--- src/rtl/cpu_pkg.sv ---
// Shared cpu definitions: datapath widths, opcode encodings and command field helpers.
package cpu_pkg;

  localparam int ADDR_WIDTH = 8;
  localparam int CMD_WIDTH  = 16;
  localparam int REG_NUM    = 16;
  localparam int FIFO_DEPTH = 2;

  localparam logic [3:0] OP_MUL  = 4'b0001;
  localparam logic [3:0] OP_XNOR = 4'b0010;
  localparam logic [3:0] OP_MOV  = 4'b0011;
  localparam logic [3:0] OP_JUMP = 4'b0100;
  localparam logic [3:0] OP_LOAD = 4'b0101;

  function automatic logic [3:0] cmd_opcode(input logic [CMD_WIDTH-1:0] cmd);
    return cmd[15:12];
  endfunction

  function automatic logic [3:0] cmd_f1(input logic [CMD_WIDTH-1:0] cmd);
    return cmd[11:8];
  endfunction

  function automatic logic [3:0] cmd_f2(input logic [CMD_WIDTH-1:0] cmd);
    return cmd[7:4];
  endfunction

  function automatic logic [3:0] cmd_f3(input logic [CMD_WIDTH-1:0] cmd);
    return cmd[3:0];
  endfunction

endpackage

--- src/rtl/fetch_fifo.sv ---
// Prefetch queue of {cmd, pc} entries; a flush empties it and overrides push/pop in the same cycle.
module fetch_fifo #(
  parameter int DEPTH = 2,
  parameter int WIDTH = 24
) (
  input  logic                   clk,
  input  logic                   reset,
  input  logic                   push,
  input  logic                   pop,
  input  logic                   flush,
  input  logic [WIDTH-1:0]       wdata,
  output logic [WIDTH-1:0]       rdata,
  output logic [$clog2(DEPTH):0] count,
  output logic                   empty
);

  localparam int PW = $clog2(DEPTH);
  localparam logic [PW-1:0] PTR_ONE = PW'(1);

  logic [WIDTH-1:0] mem_r [DEPTH];
  logic [PW-1:0]    rd_ptr_r;
  logic [PW-1:0]    wr_ptr_r;
  logic [PW:0]      count_r;
  logic             full_s;
  logic             do_push_s;
  logic             do_pop_s;

  assign full_s    = (count_r == (PW+1)'(DEPTH));
  assign empty     = (count_r == {(PW+1){1'b0}});
  assign do_pop_s  = pop & ~empty;
  assign do_push_s = push & (~full_s | do_pop_s);
  assign rdata     = mem_r[rd_ptr_r];
  assign count     = count_r;

  // Storage and pointers; contents are cleared on reset so the head reads zero.
  always_ff @(posedge clk or negedge reset) begin
    if (!reset) begin
      rd_ptr_r <= {PW{1'b0}};
      wr_ptr_r <= {PW{1'b0}};
      count_r  <= {(PW+1){1'b0}};
      for (int i = 0; i < DEPTH; i++) begin
        mem_r[i] <= {WIDTH{1'b0}};
      end
    end else if (flush) begin
      rd_ptr_r <= {PW{1'b0}};
      wr_ptr_r <= {PW{1'b0}};
      count_r  <= {(PW+1){1'b0}};
    end else begin
      if (do_push_s) begin
        mem_r[wr_ptr_r] <= wdata;
        wr_ptr_r        <= wr_ptr_r + PTR_ONE;
      end
      if (do_pop_s) begin
        rd_ptr_r <= rd_ptr_r + PTR_ONE;
      end
      count_r <= count_r + (PW+1)'(do_push_s) - (PW+1)'(do_pop_s);
    end
  end

endmodule

--- src/rtl/instr_fetch.sv ---
// Instruction fetch stage: PC, instruction-memory requests, prefetch queue and redirect handling.
module instr_fetch #(
  parameter int ADDR_WIDTH = cpu_pkg::ADDR_WIDTH,
  parameter int CMD_WIDTH  = cpu_pkg::CMD_WIDTH,
  parameter int FIFO_DEPTH = cpu_pkg::FIFO_DEPTH
) (
  input  logic                  clk,
  input  logic                  reset,
  output logic                  imem_en,
  output logic [ADDR_WIDTH-1:0] imem_addr,
  input  logic [CMD_WIDTH-1:0]  imem_rdata,
  output logic [CMD_WIDTH-1:0]  instr,
  output logic [ADDR_WIDTH-1:0] instr_pc,
  output logic                  instr_valid,
  input  logic                  instr_ready,
  input  logic                  redirect,
  input  logic [ADDR_WIDTH-1:0] redirect_addr
);

  import cpu_pkg::*;

  localparam int CW = $clog2(FIFO_DEPTH) + 1;

  logic [ADDR_WIDTH-1:0]           pc_r;
  logic [ADDR_WIDTH-1:0]           req_addr_r;
  logic                            inflight_r;
  logic                            transfer_s;
  logic                            issue_s;
  logic                            empty_s;
  logic [CW-1:0]                   count_s;
  logic [CW:0]                     occ_s;
  logic [CMD_WIDTH+ADDR_WIDTH-1:0] head_s;

  assign transfer_s  = instr_valid & instr_ready;
  assign instr_valid = ~empty_s;
  assign instr       = head_s[CMD_WIDTH+ADDR_WIDTH-1:ADDR_WIDTH];
  assign instr_pc    = head_s[ADDR_WIDTH-1:0];
  assign imem_en     = issue_s;

  // Request decision: a redirect always fetches its target, otherwise fetch only if the word has a slot.
  always_comb begin
    occ_s     = (CW+1)'(count_s) + (CW+1)'(inflight_r);
    issue_s   = 1'b0;
    imem_addr = pc_r;
    if (!reset) begin
      issue_s   = 1'b0;
      imem_addr = {ADDR_WIDTH{1'b0}};
    end else if (redirect) begin
      issue_s   = 1'b1;
      imem_addr = redirect_addr;
    end else begin
      issue_s   = (occ_s < ((CW+1)'(FIFO_DEPTH) + (CW+1)'(transfer_s)));
      imem_addr = pc_r;
    end
  end

  // PC and in-flight tracking; the address rides along so the returning word can be tagged.
  always_ff @(posedge clk or negedge reset) begin
    if (!reset) begin
      pc_r       <= {ADDR_WIDTH{1'b0}};
      req_addr_r <= {ADDR_WIDTH{1'b0}};
      inflight_r <= 1'b0;
    end else begin
      inflight_r <= issue_s;
      if (issue_s) begin
        req_addr_r <= imem_addr;
        pc_r       <= imem_addr + ADDR_WIDTH'(1);
      end
    end
  end

  // A stale word returns in the redirect cycle itself, so the flush (which beats push) drops it.
  fetch_fifo #(
    .DEPTH (FIFO_DEPTH),
    .WIDTH (CMD_WIDTH + ADDR_WIDTH)
  ) u_fifo (
    .clk   (clk),
    .reset (reset),
    .push  (inflight_r),
    .pop   (transfer_s),
    .flush (redirect),
    .wdata ({imem_rdata, req_addr_r}),
    .rdata (head_s),
    .count (count_s),
    .empty (empty_s)
  );

endmodule
--- config.mk ---
export PLATFORM = asap7
export DESIGN_NAME = instr_fetch
export DESIGN_NICKNAME = d
export VERILOG_FILES = /design/src/rtl/cpu_pkg.sv /design/src/rtl/fetch_fifo.sv /design/src/rtl/instr_fetch.sv
export SDC_FILE = /design/constraint.sdc
export NUM_CORES = 1
export LEC_CHECK = 0
export ABC_AREA = 1
export BUFFER_PORTS_ARGS = -buffer_cell BUFx2_ASAP7_75t_R
export CAP_MARGIN = 25
export CORE_ASPECT_RATIO = 1.4
export CORE_MARGIN = 1.5
export CORE_UTILIZATION = 60
export CORNER = BC
export CTS_CLUSTER_DIAMETER = 25
export DETAILED_ROUTE_END_ITERATION = 8
export PLACE_DENSITY = 0.84
export SYNTH_ARGS = -nofsm -noshare
export SYNTH_HDL_FRONTEND = slang
export SYNTH_SLANG_ARGS = --single-unit
export TNS_END_PERCENT = 1
--- constraint.sdc ---
# times in ps, capacitances in fF
create_clock -name clk -period 480 [get_ports clk]
set_input_delay 96 -clock clk [delete_from_list [all_inputs] [get_ports clk]]
set_output_delay 96 -clock clk [all_outputs]
set_load 2 [all_outputs]
# After elaboration in Yosys (flattened, before gate mapping)

Cells that the tools add are included.

Bits in registers: 69
Bits in latches: 0
Bits in writable memories: 0
ROM bits: 0
Input bits: 28
Output and inout port bits: 34
Logic and storage cells: 49
Memories: 0

Add/sub/neg operators: 7
$mul: 0
Divide/modulo/power cells: 0
Magnitude comparators: 4
Eq/ne operators: 1
Shift-type cells: 0
Multiplexer cells: 15
Bitwise operators: 9
Reduce and logical (&&, ||, !) cells: 5

Operators with widths:

| cell                  | count |
|---|---|
| $mux W24              | 4 |
| $bwmux W48            | 1 |
| $demux W24 S1         | 1 |
| $mux W8               | 2 |
| $add A8 B1 Y8 const B | 1 |
| $mux W1               | 6 |
| $ge A2 B2 Y1 const B  | 2 |
| $not A1 Y2            | 2 |
| $reduce_bool A2 Y1    | 2 |
| $add A2 B1 Y3         | 1 |
| $add A2 B1 Y3 const A | 1 |
| $and A1 B1 Y1         | 3 |
| $lt A3 B3 Y1          | 1 |
| $not A1 Y1            | 3 |
| $add A1 B1 Y1 const B | 2 |
| $add A2 B1 Y2         | 1 |
| $eq A2 B2 Y1 const B  | 1 |
| $logic_not A2 Y1      | 1 |
| $lt A2 B1 Y1 const B  | 1 |
| $mux W2               | 1 |
| $reduce_and A2 Y1     | 1 |
| $sub A2 B1 Y2         | 1 |
| $logic_and A1 B1 Y1   | 1 |
| $or A1 B1 Y1          | 1 |

# Logic depth before layout (Yosys ltp)

Gate-level depths: netlist (run 1).

Depth after elaboration: 9
Mapped depth: 9
Depth with buffers taken out: 8

# Modules after synthesis

A second synthesis (run 1) with hierarchy kept.

Cells, all modules: 421
Area total of the unflattened synthesis: 58.670 µm²

Modules (own cells, without submodules):

| module      | instances | cells an instance | area each (µm²) | sequential area each (µm²) |
|---|---|---|---|---|
| fetch_fifo  | 1         | 266               | 38.797          | 19.712 |
| instr_fetch | 1         | 155               | 19.873          | 6.444 |

# Least setup slack after synthesis (run 1)

No wires, ideal clock.

Path type: input-to-output
From: input port instr_ready
To: output port imem_en
Arrival: 183.8 ps
Data required time: 384.0 ps
Slack: 200.2 ps
Stages: 6
Path buffers: 1
Cells stage by stage: INVx1 OA21x2 NOR2x1 OAI21x1 INVx1 BUFx2

Word-level cells in the longest chain between the ends: 5

Ends and longest elaborated chain:

| item          | line              | text |
|---|---|---|
| from (decl)   | instr_fetch.sv:15 | `input logic instr_ready,` |
| $and A1 B1 Y1 | instr_fetch.sv:34 | `assign transfer_s = instr_valid & instr_ready;` |
| $add A2 B1 Y3 | instr_fetch.sv:52 | `issue_s = (occ_s < ((CW+1)'(FIFO_DEPTH) + (CW+1)'(transfer_s)));` |
| $lt A3 B3 Y1  | instr_fetch.sv:52 |  |
| $mux W1       | instr_fetch.sv:48 | `end else if (redirect) begin` |
| $mux W1       | instr_fetch.sv:45 | `if (!reset) begin` |
| to (decl)     | instr_fetch.sv:9  | `output logic imem_en,` |

No other way between the ends.

# Final worst setup path (run 1)

From: input port redirect
To: output port imem_en

Word-level cells in the longest chain between the ends: 2

Ends and longest elaborated chain:

| item        | line              | text |
|---|---|---|
| from (decl) | instr_fetch.sv:16 | `input logic redirect,` |
| $mux W1     | instr_fetch.sv:48 |  |
| $mux W1     | instr_fetch.sv:45 |  |

No other way between the ends.

==> flow_summary.yaml, run 1 <==
status:
  outcome: "complete, no violations"
logic_synthesis:
  syn_inst: 401
  ys_ff_latch: 69
  syn_area_um2: 56.0
  synth_top_area_frac: 0.467
  yosys.cell_types.count: 26
  yosysWarnings: 1
  yosysTopAreaCell: "DFFASRHQNx1"
  async_flop_share: 1.00
  ys.flop_type: "DFFASRHQNx1"
  avgSynthCellArea_um2: 0.140
  synthTopCellsByArea: "DFFASRHQNx1 (47%), NOR2x1 (10%), AO21x1 (8.4%), NAND2x1 (7.7%), OA21x2 (6.7%)"
  seq_area_frac_synth: 0.467
detailed_routing:
  ant_nets: 0
  dr.pass1.iters: 4
  wire_per_inst_um: 1.56
  vias: 3698
  drcViolationCount: 0
  viasPerCell: 6.07
  drt_iter0_markers: 95
  routed_wl_um: 951
worst_setup_path:
  crit_type: "in -> out"
  critPathMaxFanout: 22
  start_kind: "primary input"
  r2r_cells: 8
  endpoint_kind: "output pin"
  reg2reg_from: "u_fifo.count[0]"
  path_common_cell: "BUFx2"
  startpoint: "redirect"
  cpPeakStageDelay_ps: 41
  slowest_stage: "BUFx2"
  r2r_slack_ps: 247
  cp_data_arrival_time_ps: 275
  r2r-end: "pc_r[6]"
  cp-endpoint: "imem_en"
  crit_chain: "BUFx2, INVx3, NAND2x1, OAI21x1, INVx1, BUFx2"
  cp.required_ps: 384
pwr:
  ir_drop_uv: 3000
  p_leak_nw: 29.7
  total_power_w: 0.000647
  power.density_nw_per_um2: 9800
layout:
  antenna_cells: 0
  area_growth_pct: 17.8
  fillCellCount: 472
  mostFrequentLayoutCells: "DFFASRHQNx1 (69), TIEHIx1 (69), NOR2x1 (65)"
  layout.area.seq_um2: 26.2
  drive_above_1_share: 0.271
  fin_nets: 550
  multi_input_area_um2: 25.6
placement:
  gp_congestion: 0.551
  numPortBuffers: 61
  hpwlAfterDp_um: 687
clock_network:
  cts_hold_buf: 0
  clk_pin_slew_ps: 15
  numClockSinks: 69
  cts-root-buf: "BUFx4"
  insertion_delay_ps: 46
  htreeDepth: 3
  post-cts-setup-buffers: 0
  cts_resized: 0
  cts_buffers: 9
  cts_tree: "done"
  cts_max_path_buffers: 2
run:
  max-cap-violations: 0
sta:
  fmax_mhz: 2690
  finalHoldViolCount: 0
  fin_crit_sh: 0.773
  slew_violations: 0
  finalCriticalPeriod_ps: 371
  rsz0062_at_grt: "no"
  finalClockSkew_ps: 3.24
  worst_pin_slew_ps: 120
  setup_tns_ps: 0
  setup_viol_count_final: 0
  slew_headroom: 0.626
global_routing:
  grt_max_degree: 50
  gr-total-overflow: 0
  grt_pass1_vias: 3473
  grt_use_total: 0.0760
  grt_pass1_wl_um: 1620
floorplan:
  die_w_um: 11.2
  rows: 41
  io_pins: 62
  core_area_um2: 90.3
  fp.dieH_um: 14.4
  start_util: 0.621
  dieArea_um2: 161
hold_path:
  whs_path_depth: 1
  hold_class: "reg -> reg"
## power breakdown
| part | leakage, nW | internal (W) | switching [W] |
|---|---|---|---|
| sequential | 8.03 | 0.000243 | 0.0000363 |
| clock | 1.59 | 0.0000958 | 0.0000742 |
| combinational | 20.0 | 0.0000994 | 0.0000978 |
## cell type report
type,instances,share of cell area
Tap cell,82,0.0362
Sequential cell,69,0.396
Clock inverter,2,0.00221
Timing Repair Buffer,67,0.0753
Inverter,42,0.0283
Tie cell,69,0.0457
Multi-Input combinational cell,264,0.389
Clock buffer,14,0.0274
## cells in the mapped netlist (all sizes together), types with 2 or more instances
cell,instances
INV,42
AOI21,5
AND2,8
OAI22,2
BUF,25
NAND2,51
DFFASRHQN,69
OA21,37
OAI21,23
OR2,2
AO21,54
NOR2,73
NAND3,2
NOR3,2
XOR2,2
## layer usage
layer	track usage	vias to the layer above	share of wire	wire length [um]
M1	-	1443	-	-
M2	0.161	2032	0.36	342
M3	0.151	186	0.50	477
M4	0.0343	37	0.096	91
M5	0.0281	0	0.041	39
M6	0	0	0	0
M7	0	-	0	0
## state kept, by name (all words and copies together) (netlist names)
| name | count |
|---|---|
| u_fifo.mem_r | 48 |
| inflight_r | 1 |
| u_fifo.rd_ptr_r | 1 |
| u_fifo.count | 2 |
| u_fifo.wr_ptr_r | 1 |
| req_addr_r | 8 |
| pc_r | 8 |
## through the flow
stage,worst slack (ps),hold WS [ps],area [um^2],instances,utilization
6_report,109,42.8,66.0,609,0.731
5_1_grt,106,43.8,66.0,609,0.731
4_1_cts,113,42.5,66.0,609,0.731
3_5_place_dp,114,43.0,64.0,593,0.710
3_3_place_gp,117,42.3,64.0,593,0.710
2_1_floorplan,200,41.7,59.0,469,-
## logic make-up after synthesis
group | Yosys count | share of synthesized area
XOR/XNOR | 2 | 0.00573
buffers and inverters | 67 | 0.0744
AO/OA/AOI/OAI | 122 | 0.218
flip-flops | 69 | 0.467
AND/OR/NAND/NOR | 140 | 0.235
other | 1 | 0.000781
## worst max-delay path: cells and delay by family
| family | cells | cell delay [ps] |
|---|---|---|
| buf+inv | 4 | 115 |
| simple gates | 1 | 25 |
| compound gates | 1 | 30 |
## worst min-delay path by stage
stage               slack, ps               to     startpoint
floorplan                  42          pc_r[5]        pc_r[5]
global placement           42  u_fifo.mem_r[7]  req_addr_r[7]
detailed placement         43  u_fifo.mem_r[1]  req_addr_r[1]
CTS                        42  u_fifo.mem_r[2]  req_addr_r[2]
global route               44  u_fifo.mem_r[2]  req_addr_r[2]
finish                     43  u_fifo.mem_r[2]  req_addr_r[2]
Power figures use the tool's default switching activity.
==> run 2: changes to the inputs <==
--- a/config.mk
+++ b/config.mk
@@ -5,16 +5,16 @@
 export SDC_FILE = /design/constraint.sdc
 export NUM_CORES = 1
 export LEC_CHECK = 0
-export ABC_AREA = 1
+export ABC_AREA = 0
 export BUFFER_PORTS_ARGS = -buffer_cell BUFx2_ASAP7_75t_R
 export CAP_MARGIN = 25
 export CORE_ASPECT_RATIO = 1.4
 export CORE_MARGIN = 1.5
-export CORE_UTILIZATION = 60
+export CORE_UTILIZATION = 52
 export CORNER = BC
 export CTS_CLUSTER_DIAMETER = 25
 export DETAILED_ROUTE_END_ITERATION = 8
-export PLACE_DENSITY = 0.84
+export PLACE_DENSITY = 0.78
 export SYNTH_ARGS = -nofsm -noshare
 export SYNTH_HDL_FRONTEND = slang
 export SYNTH_SLANG_ARGS = --single-unit
==> constraint.sdc (replaced) <==
# times in ps, capacitances in fF
create_clock -name clk -period 320 [get_ports clk]
set_input_delay 64 -clock clk [delete_from_list [all_inputs] [get_ports clk]]
set_output_delay 64 -clock clk [all_outputs]
set_load 2 [all_outputs]
==> flow_summary.yaml, run 2 <==
worst_setup_path:
  r2r-end: "u_fifo.mem_r[21]"
  critPathMaxFanout: 15
  reg2reg_from: "u_fifo.count[1]"
  cp_data_arrival_time_ps: 218
  start_kind: "flip-flop"
  cp-endpoint: "imem_en"
  cp.required_ps: 256
  r2r_slack_ps: 102
  r2r_cells: 5
  crit_type: "reg -> out"
  endpoint_kind: "output pin"
  startpoint: "inflight_r"
layout:
  final_util: 0.628
  drive_above_1_share: 0.341
  antenna_cells: 0
  regMostFlops: "u_fifo.mem_r"
  largest_reg_flops: 48
  fin_cells: 600
  reg.largest.list: "u_fifo.mem_r: 48 flops, pc_r: 8 flops, req_addr_r: 8 flops"
  mostFrequentLayoutCells: "DFFASRHQNx1 (69), TIEHIx1 (69), BUFx2 (61)"
  fin_nets: 533
  area_growth_pct: 18.6
sta:
  worst_pin_slew_ps: 129
  finalClockSkew_ps: 3.04
  fmax_mhz: 3550
  slew_violations: 0
  setup_tns_ps: 0
  finalCriticalPeriod_ps: 282
  rsz0062_at_grt: "no"
  fin_crit_sh: 0.881
  finalHoldViolCount: 0
  slew_headroom: 0.598
  setup_viol_count_final: 0
clock_network:
  cts-root-buf: "BUFx4"
  post-cts-setup-buffers: 0
  cts_buffers: 9
  clk_pin_slew_ps: 17
  cts_resized: 0
  cts_tree: "done"
  cts_max_path_buffers: 2
  cts_hold_buf: 0
  insertion_delay_ps: 46
  htreeDepth: 3
  numClockSinks: 69
logic_synthesis:
  yosysWarnings: 1
  avgSynthCellArea_um2: 0.148
  async_flop_share: 1.00
  seq_area_frac_synth: 0.462
  synthTopCellsByCount: "DFFASRHQNx1 (69), OA21x2 (57), NAND2x1 (36)"
  synth_top_area_frac: 0.462
  synthTopCellsByArea: "DFFASRHQNx1 (46%), OA21x2 (10%), AOI21x1 (7.2%), NAND2x1 (5.6%), AO21x1 (3.9%)"
  yosysMostFrequentCell: "DFFASRHQNx1"
  ys_ff_latch: 69
  syn_inst: 383
  ys.flop_type: "DFFASRHQNx1"
  syn_area_um2: 56.6
  yosysTopAreaCell: "DFFASRHQNx1"
  yosys.cell_types.count: 37
detailed_routing:
  viasPerCell: 6.38
  dr.pass1.iters: 4
  ant_nets: 0
  drcViolationCount: 0
  vias: 3830
  routed_wl_um: 1050
  drt_iter0_markers: 98
  wire_per_inst_um: 1.75
floorplan:
  dieArea_um2: 181
  die_w_um: 11.8
  start_util: 0.530
  fp.dieH_um: 15.3
  core_area_um2: 107
  io_pins: 62
  rows: 45
global_routing:
  grt_pass1_wl_um: 1730
  grt_pass1_vias: 3690
  grt_use_total: 0.0735
  gr-total-overflow: 0
  grt_max_degree: 52
pwr:
  p_leak_nw: 29.7
  power.density_nw_per_um2: 16100
  ir_drop_uv: 4050
placement:
  numPortBuffers: 61
  gp_congestion: 0.537
  dp.cells: 584
  hpwlAfterDp_um: 774
status:
  outcome: "complete, no violations"
hold_path:
  hold_class: "in -> reg"
  min-delay-start: "imem_rdata[4]"
run:
  max-cap-violations: 0
-- run 2: how the worst min path moves through the flow --
stage	depth (start not counted)	slack, ps	endpoint
6_report	2	30	u_fifo.mem_r[36]
5_1_grt	2	28	u_fifo.mem_r[36]
4_1_cts	2	29	u_fifo.mem_r[34]
3_5_place_dp	1	41	u_fifo.mem_r[31]
3_3_place_gp	1	41	u_fifo.mem_r[26]
2_1_floorplan	1	40	u_fifo.mem_r[31]
-- run 2: critical path, cell delays in order, from the launching register on --
cell         delay [ps]
DFFASRHQNx1          70
OAI21x1              28
AO211x2              31
INVx3                16
BUFx2                22
-- run 2: routing by layer --
metal,track usage,wire [um],vias to the layer above
M3,0.160,559,199
M1,-,-,1472
M4,0.0259,104,34
M7,0,0,-
M5,0.0250,33,0
M2,0.146,355,2125
M6,0,0,0
-- run 2: kinds of logic after synthesis --
logic type,Yosys count,share of synthesized area
AOI/OAI and AO/OA,140,0.284
xor gates and xnor gates,4,0.0113
buffers and inverters,65,0.0731
DFF,69,0.462
other,1,0.000772
and+or+nand+nor,104,0.169
-- run 2: area by class of cell --
type | count | area [um^2]
tap | 90 | 2.62
clock inverter | 2 | 0.146
inverter | 37 | 1.69
tie | 69 | 3.02
clock buffer | 14 | 1.85
multi-input combinational | 248 | 26.3
timing repair buffer | 71 | 5.38
fill | 586 | 39.8
sequential | 69 | 26.2
-- run 2: per-stage QoR --
step | hold slack, ps | total power, W | area, um^2 | setup slack (ps)
6_report | 30.1 | 0.00108 | 67.2 | 38.1
5_1_grt | 28.0 | 0.00112 | 67.2 | 29.3
4_1_cts | 29.3 | 0.00109 | 67.2 | 38.1
3_5_place_dp | 41.2 | 0.000832 | 65.2 | 57.1
3_3_place_gp | 40.6 | 0.000825 | 65.2 | 59.8
2_1_floorplan | 39.6 | 0.000755 | 59.6 | 90.3
-- run 2: power breakdown --
| part | switching, W | total (W) | leakage, nW | internal (W) |
|---|---|---|---|---|
| clock | 0.000115 | 0.000262 | 1.62 | 0.000147 |
| sequential | 0.0000580 | 0.000456 | 8.13 | 0.000398 |
| combinational | 0.000178 | 0.000366 | 20.0 | 0.000188 |
| total | 0.000351 | 0.00108 | 29.7 | 0.000733 |
==> run 3: changes to the inputs <==
--- a/config.mk
+++ b/config.mk
@@ -5,9 +5,9 @@
 export SDC_FILE = /design/constraint.sdc
 export NUM_CORES = 1
 export LEC_CHECK = 0
-export ABC_AREA = 0
+export ABC_AREA = 1
 export BUFFER_PORTS_ARGS = -buffer_cell BUFx2_ASAP7_75t_R
-export CAP_MARGIN = 25
+export CAP_MARGIN = 20
 export CORE_ASPECT_RATIO = 1.4
 export CORE_MARGIN = 1.5
 export CORE_UTILIZATION = 52
@@ -15,6 +15,7 @@
 export CTS_CLUSTER_DIAMETER = 25
 export DETAILED_ROUTE_END_ITERATION = 8
 export PLACE_DENSITY = 0.78
+export SLEW_MARGIN = 15
 export SYNTH_ARGS = -nofsm -noshare
 export SYNTH_HDL_FRONTEND = slang
 export SYNTH_SLANG_ARGS = --single-unit
==> flow_summary.yaml, run 3 (same netlist as run 1, synthesis figures left out) <==
clock_network:
  htreeDepth: 3
  numClockSinks: 69
  cts_resized: 0
  post-cts-setup-buffers: 0
  cts_tree: "done"
  cts_buffers: 9
  clk_pin_slew_ps: 17
  insertion_delay_ps: 47
  cts_max_path_buffers: 2
  cts_hold_buf: 0
  cts-root-buf: "BUFx4"
sta:
  setup_viol_count_final: 0
  finalClockSkew_ps: 2.94
  worst_pin_slew_ps: 129
  finalCriticalPeriod_ps: 258
  slew_violations: 0
  rsz0062_at_grt: "no"
  fmax_mhz: 3880
  fin_crit_sh: 0.805
  finalHoldViolCount: 0
  slew_headroom: 0.597
  setup_tns_ps: 0
worst_setup_path:
  cp_data_arrival_time_ps: 194
  cpPeakStageDelay_ps: 44
  slowest_stage: "DFFASRHQNx1"
  crit_chain: "BUFx3, NOR2x1, AO21x1, BUFx2"
  cp_top_family: "buffers and inverters"
  cp.required_ps: 256
  critPathMaxFanout: 32
  start_kind: "flip-flop"
  crit_buf_inv: 2
  endpoint_kind: "output pin"
  crit_type: "reg -> out"
floorplan:
  start_util: 0.527
  rows: 45
  fp.dieH_um: 15.3
  dieArea_um2: 180
  core_area_um2: 106
  io_pins: 62
  die_w_um: 11.8
pwr:
  pwr-share-clk: 0.250
  comb_power_share: 0.312
  ir_drop_uv: 3140
  p_int_w: 0.000646
  power.density_nw_per_um2: 14400
  p_sw_w: 0.000309
  netSwitchingFraction: 0.324
  p_leak_nw: 29.7
  p_seq_frac: 0.438
hold_path:
  hold_class: "in -> async"
layout:
  fillCellCount: 558
  regMostFlops: "u_fifo.mem_r"
  drive_above_1_share: 0.275
  mostFrequentLayoutCells: "DFFASRHQNx1 (69), TIEHIx1 (69), NOR2x1 (65), BUFx2 (65), AO21x1 (54)"
  final_area_um2: 66.3
  fin_nets: 553
  largest_reg_flops: 48
  area_growth_pct: 18.4
  reg.largest.list: "u_fifo.mem_r: 48 flops, pc_r: 8 flops, req_addr_r: 8 flops"
  antenna_cells: 0
detailed_routing:
  ant_nets: 0
  drt_iter0_markers: 111
  wl_m4_um: 81
  wl_m2_um: 365
  drcViolationCount: 0
  dr.pass1.iters: 4
  wire_per_inst_um: 1.60
  wl_m3_um: 512
  viasPerCell: 5.96
  vias: 3695
  routed_wl_um: 989
placement:
  numPortBuffers: 61
  place_area_um2: 64.5
  gp_congestion: 0.518
  hpwlAfterDp_um: 720
run:
  max-cap-violations: 0
global_routing:
  grt_pass1_wl_um: 1670
  grt_use_total: 0.0711
  grt_pass1_vias: 3541
  grt_max_degree: 50
  gr-total-overflow: 0
status:
  outcome: "complete, no violations"
run 3: worst reg2reg max path: cells and delay by family, from the launching register on:
family          cells  stage delay (ps)
compound gates      2               52
simple gates        3               68
buf+inv             2               54
flops               1               45
run 3: metal layers:
| metal | global-route usage | share of wire |
|---|---|---|
| M2 | 0.149 | 0.37 |
| M3 | 0.147 | 0.52 |
| M4 | 0.0294 | 0.082 |
| M5 | 0.0210 | 0.030 |
| M6 | 0 | 0 |
| M7 | 0 | 0 |
run 3: worst paths after layout:
kind                                 start               end  slack [ps]  cells after the start
max                        u_fifo.rd_ptr_r       instr_pc[6]          62                      4
min                                  reset           pc_r[6]          28                      1
max reg2reg                u_fifo.count[1]  u_fifo.mem_r[41]          87                      7
min reg2reg                  req_addr_r[4]   u_fifo.mem_r[4]          42                      1
max in group asynchronous            reset  u_fifo.mem_r[32]         209                      2
min in group clk            imem_rdata[10]  u_fifo.mem_r[18]          32                      2
run 3: power by group through the flow:
| stage | combinational (W) | sequential, W | clock (W) |
|---|---|---|---|
| finish | 0.000298 | 0.000418 | 0.000239 |
| global route | 0.000315 | 0.000422 | 0.000251 |
| CTS | 0.000300 | 0.000419 | 0.000241 |
| detailed placement | 0.000299 | 0.000425 | 0 |
| global placement | 0.000296 | 0.000424 | 0 |
| floorplan | 0.000238 | 0.000419 | 0 |
run 3: stage by stage:
stage	total power, W	setup WS [ps]	hold slack, ps	util	instances
after CTS	0.000960	65.5	28.4	0.624	620
after detailed placement	0.000724	72.4	43.3	0.607	604
after floorplan	0.000657	104	41.7	-	469
after global routing	0.000988	55.8	26.9	0.624	620
final	0.000955	62.4	28.1	0.624	620
after global placement	0.000720	74.0	42.7	0.607	604
run 3: cell type report:
type	instances	area [um^2]	area share
timing repair buffer	70	5.23	0.0789
inverter	42	1.87	0.0281
tie	69	3.02	0.0455
sequential	69	26.2	0.394
multi-input combinational	264	25.6	0.387
clock buffer	16	1.79	0.0270
tap	90	2.62	0.0396
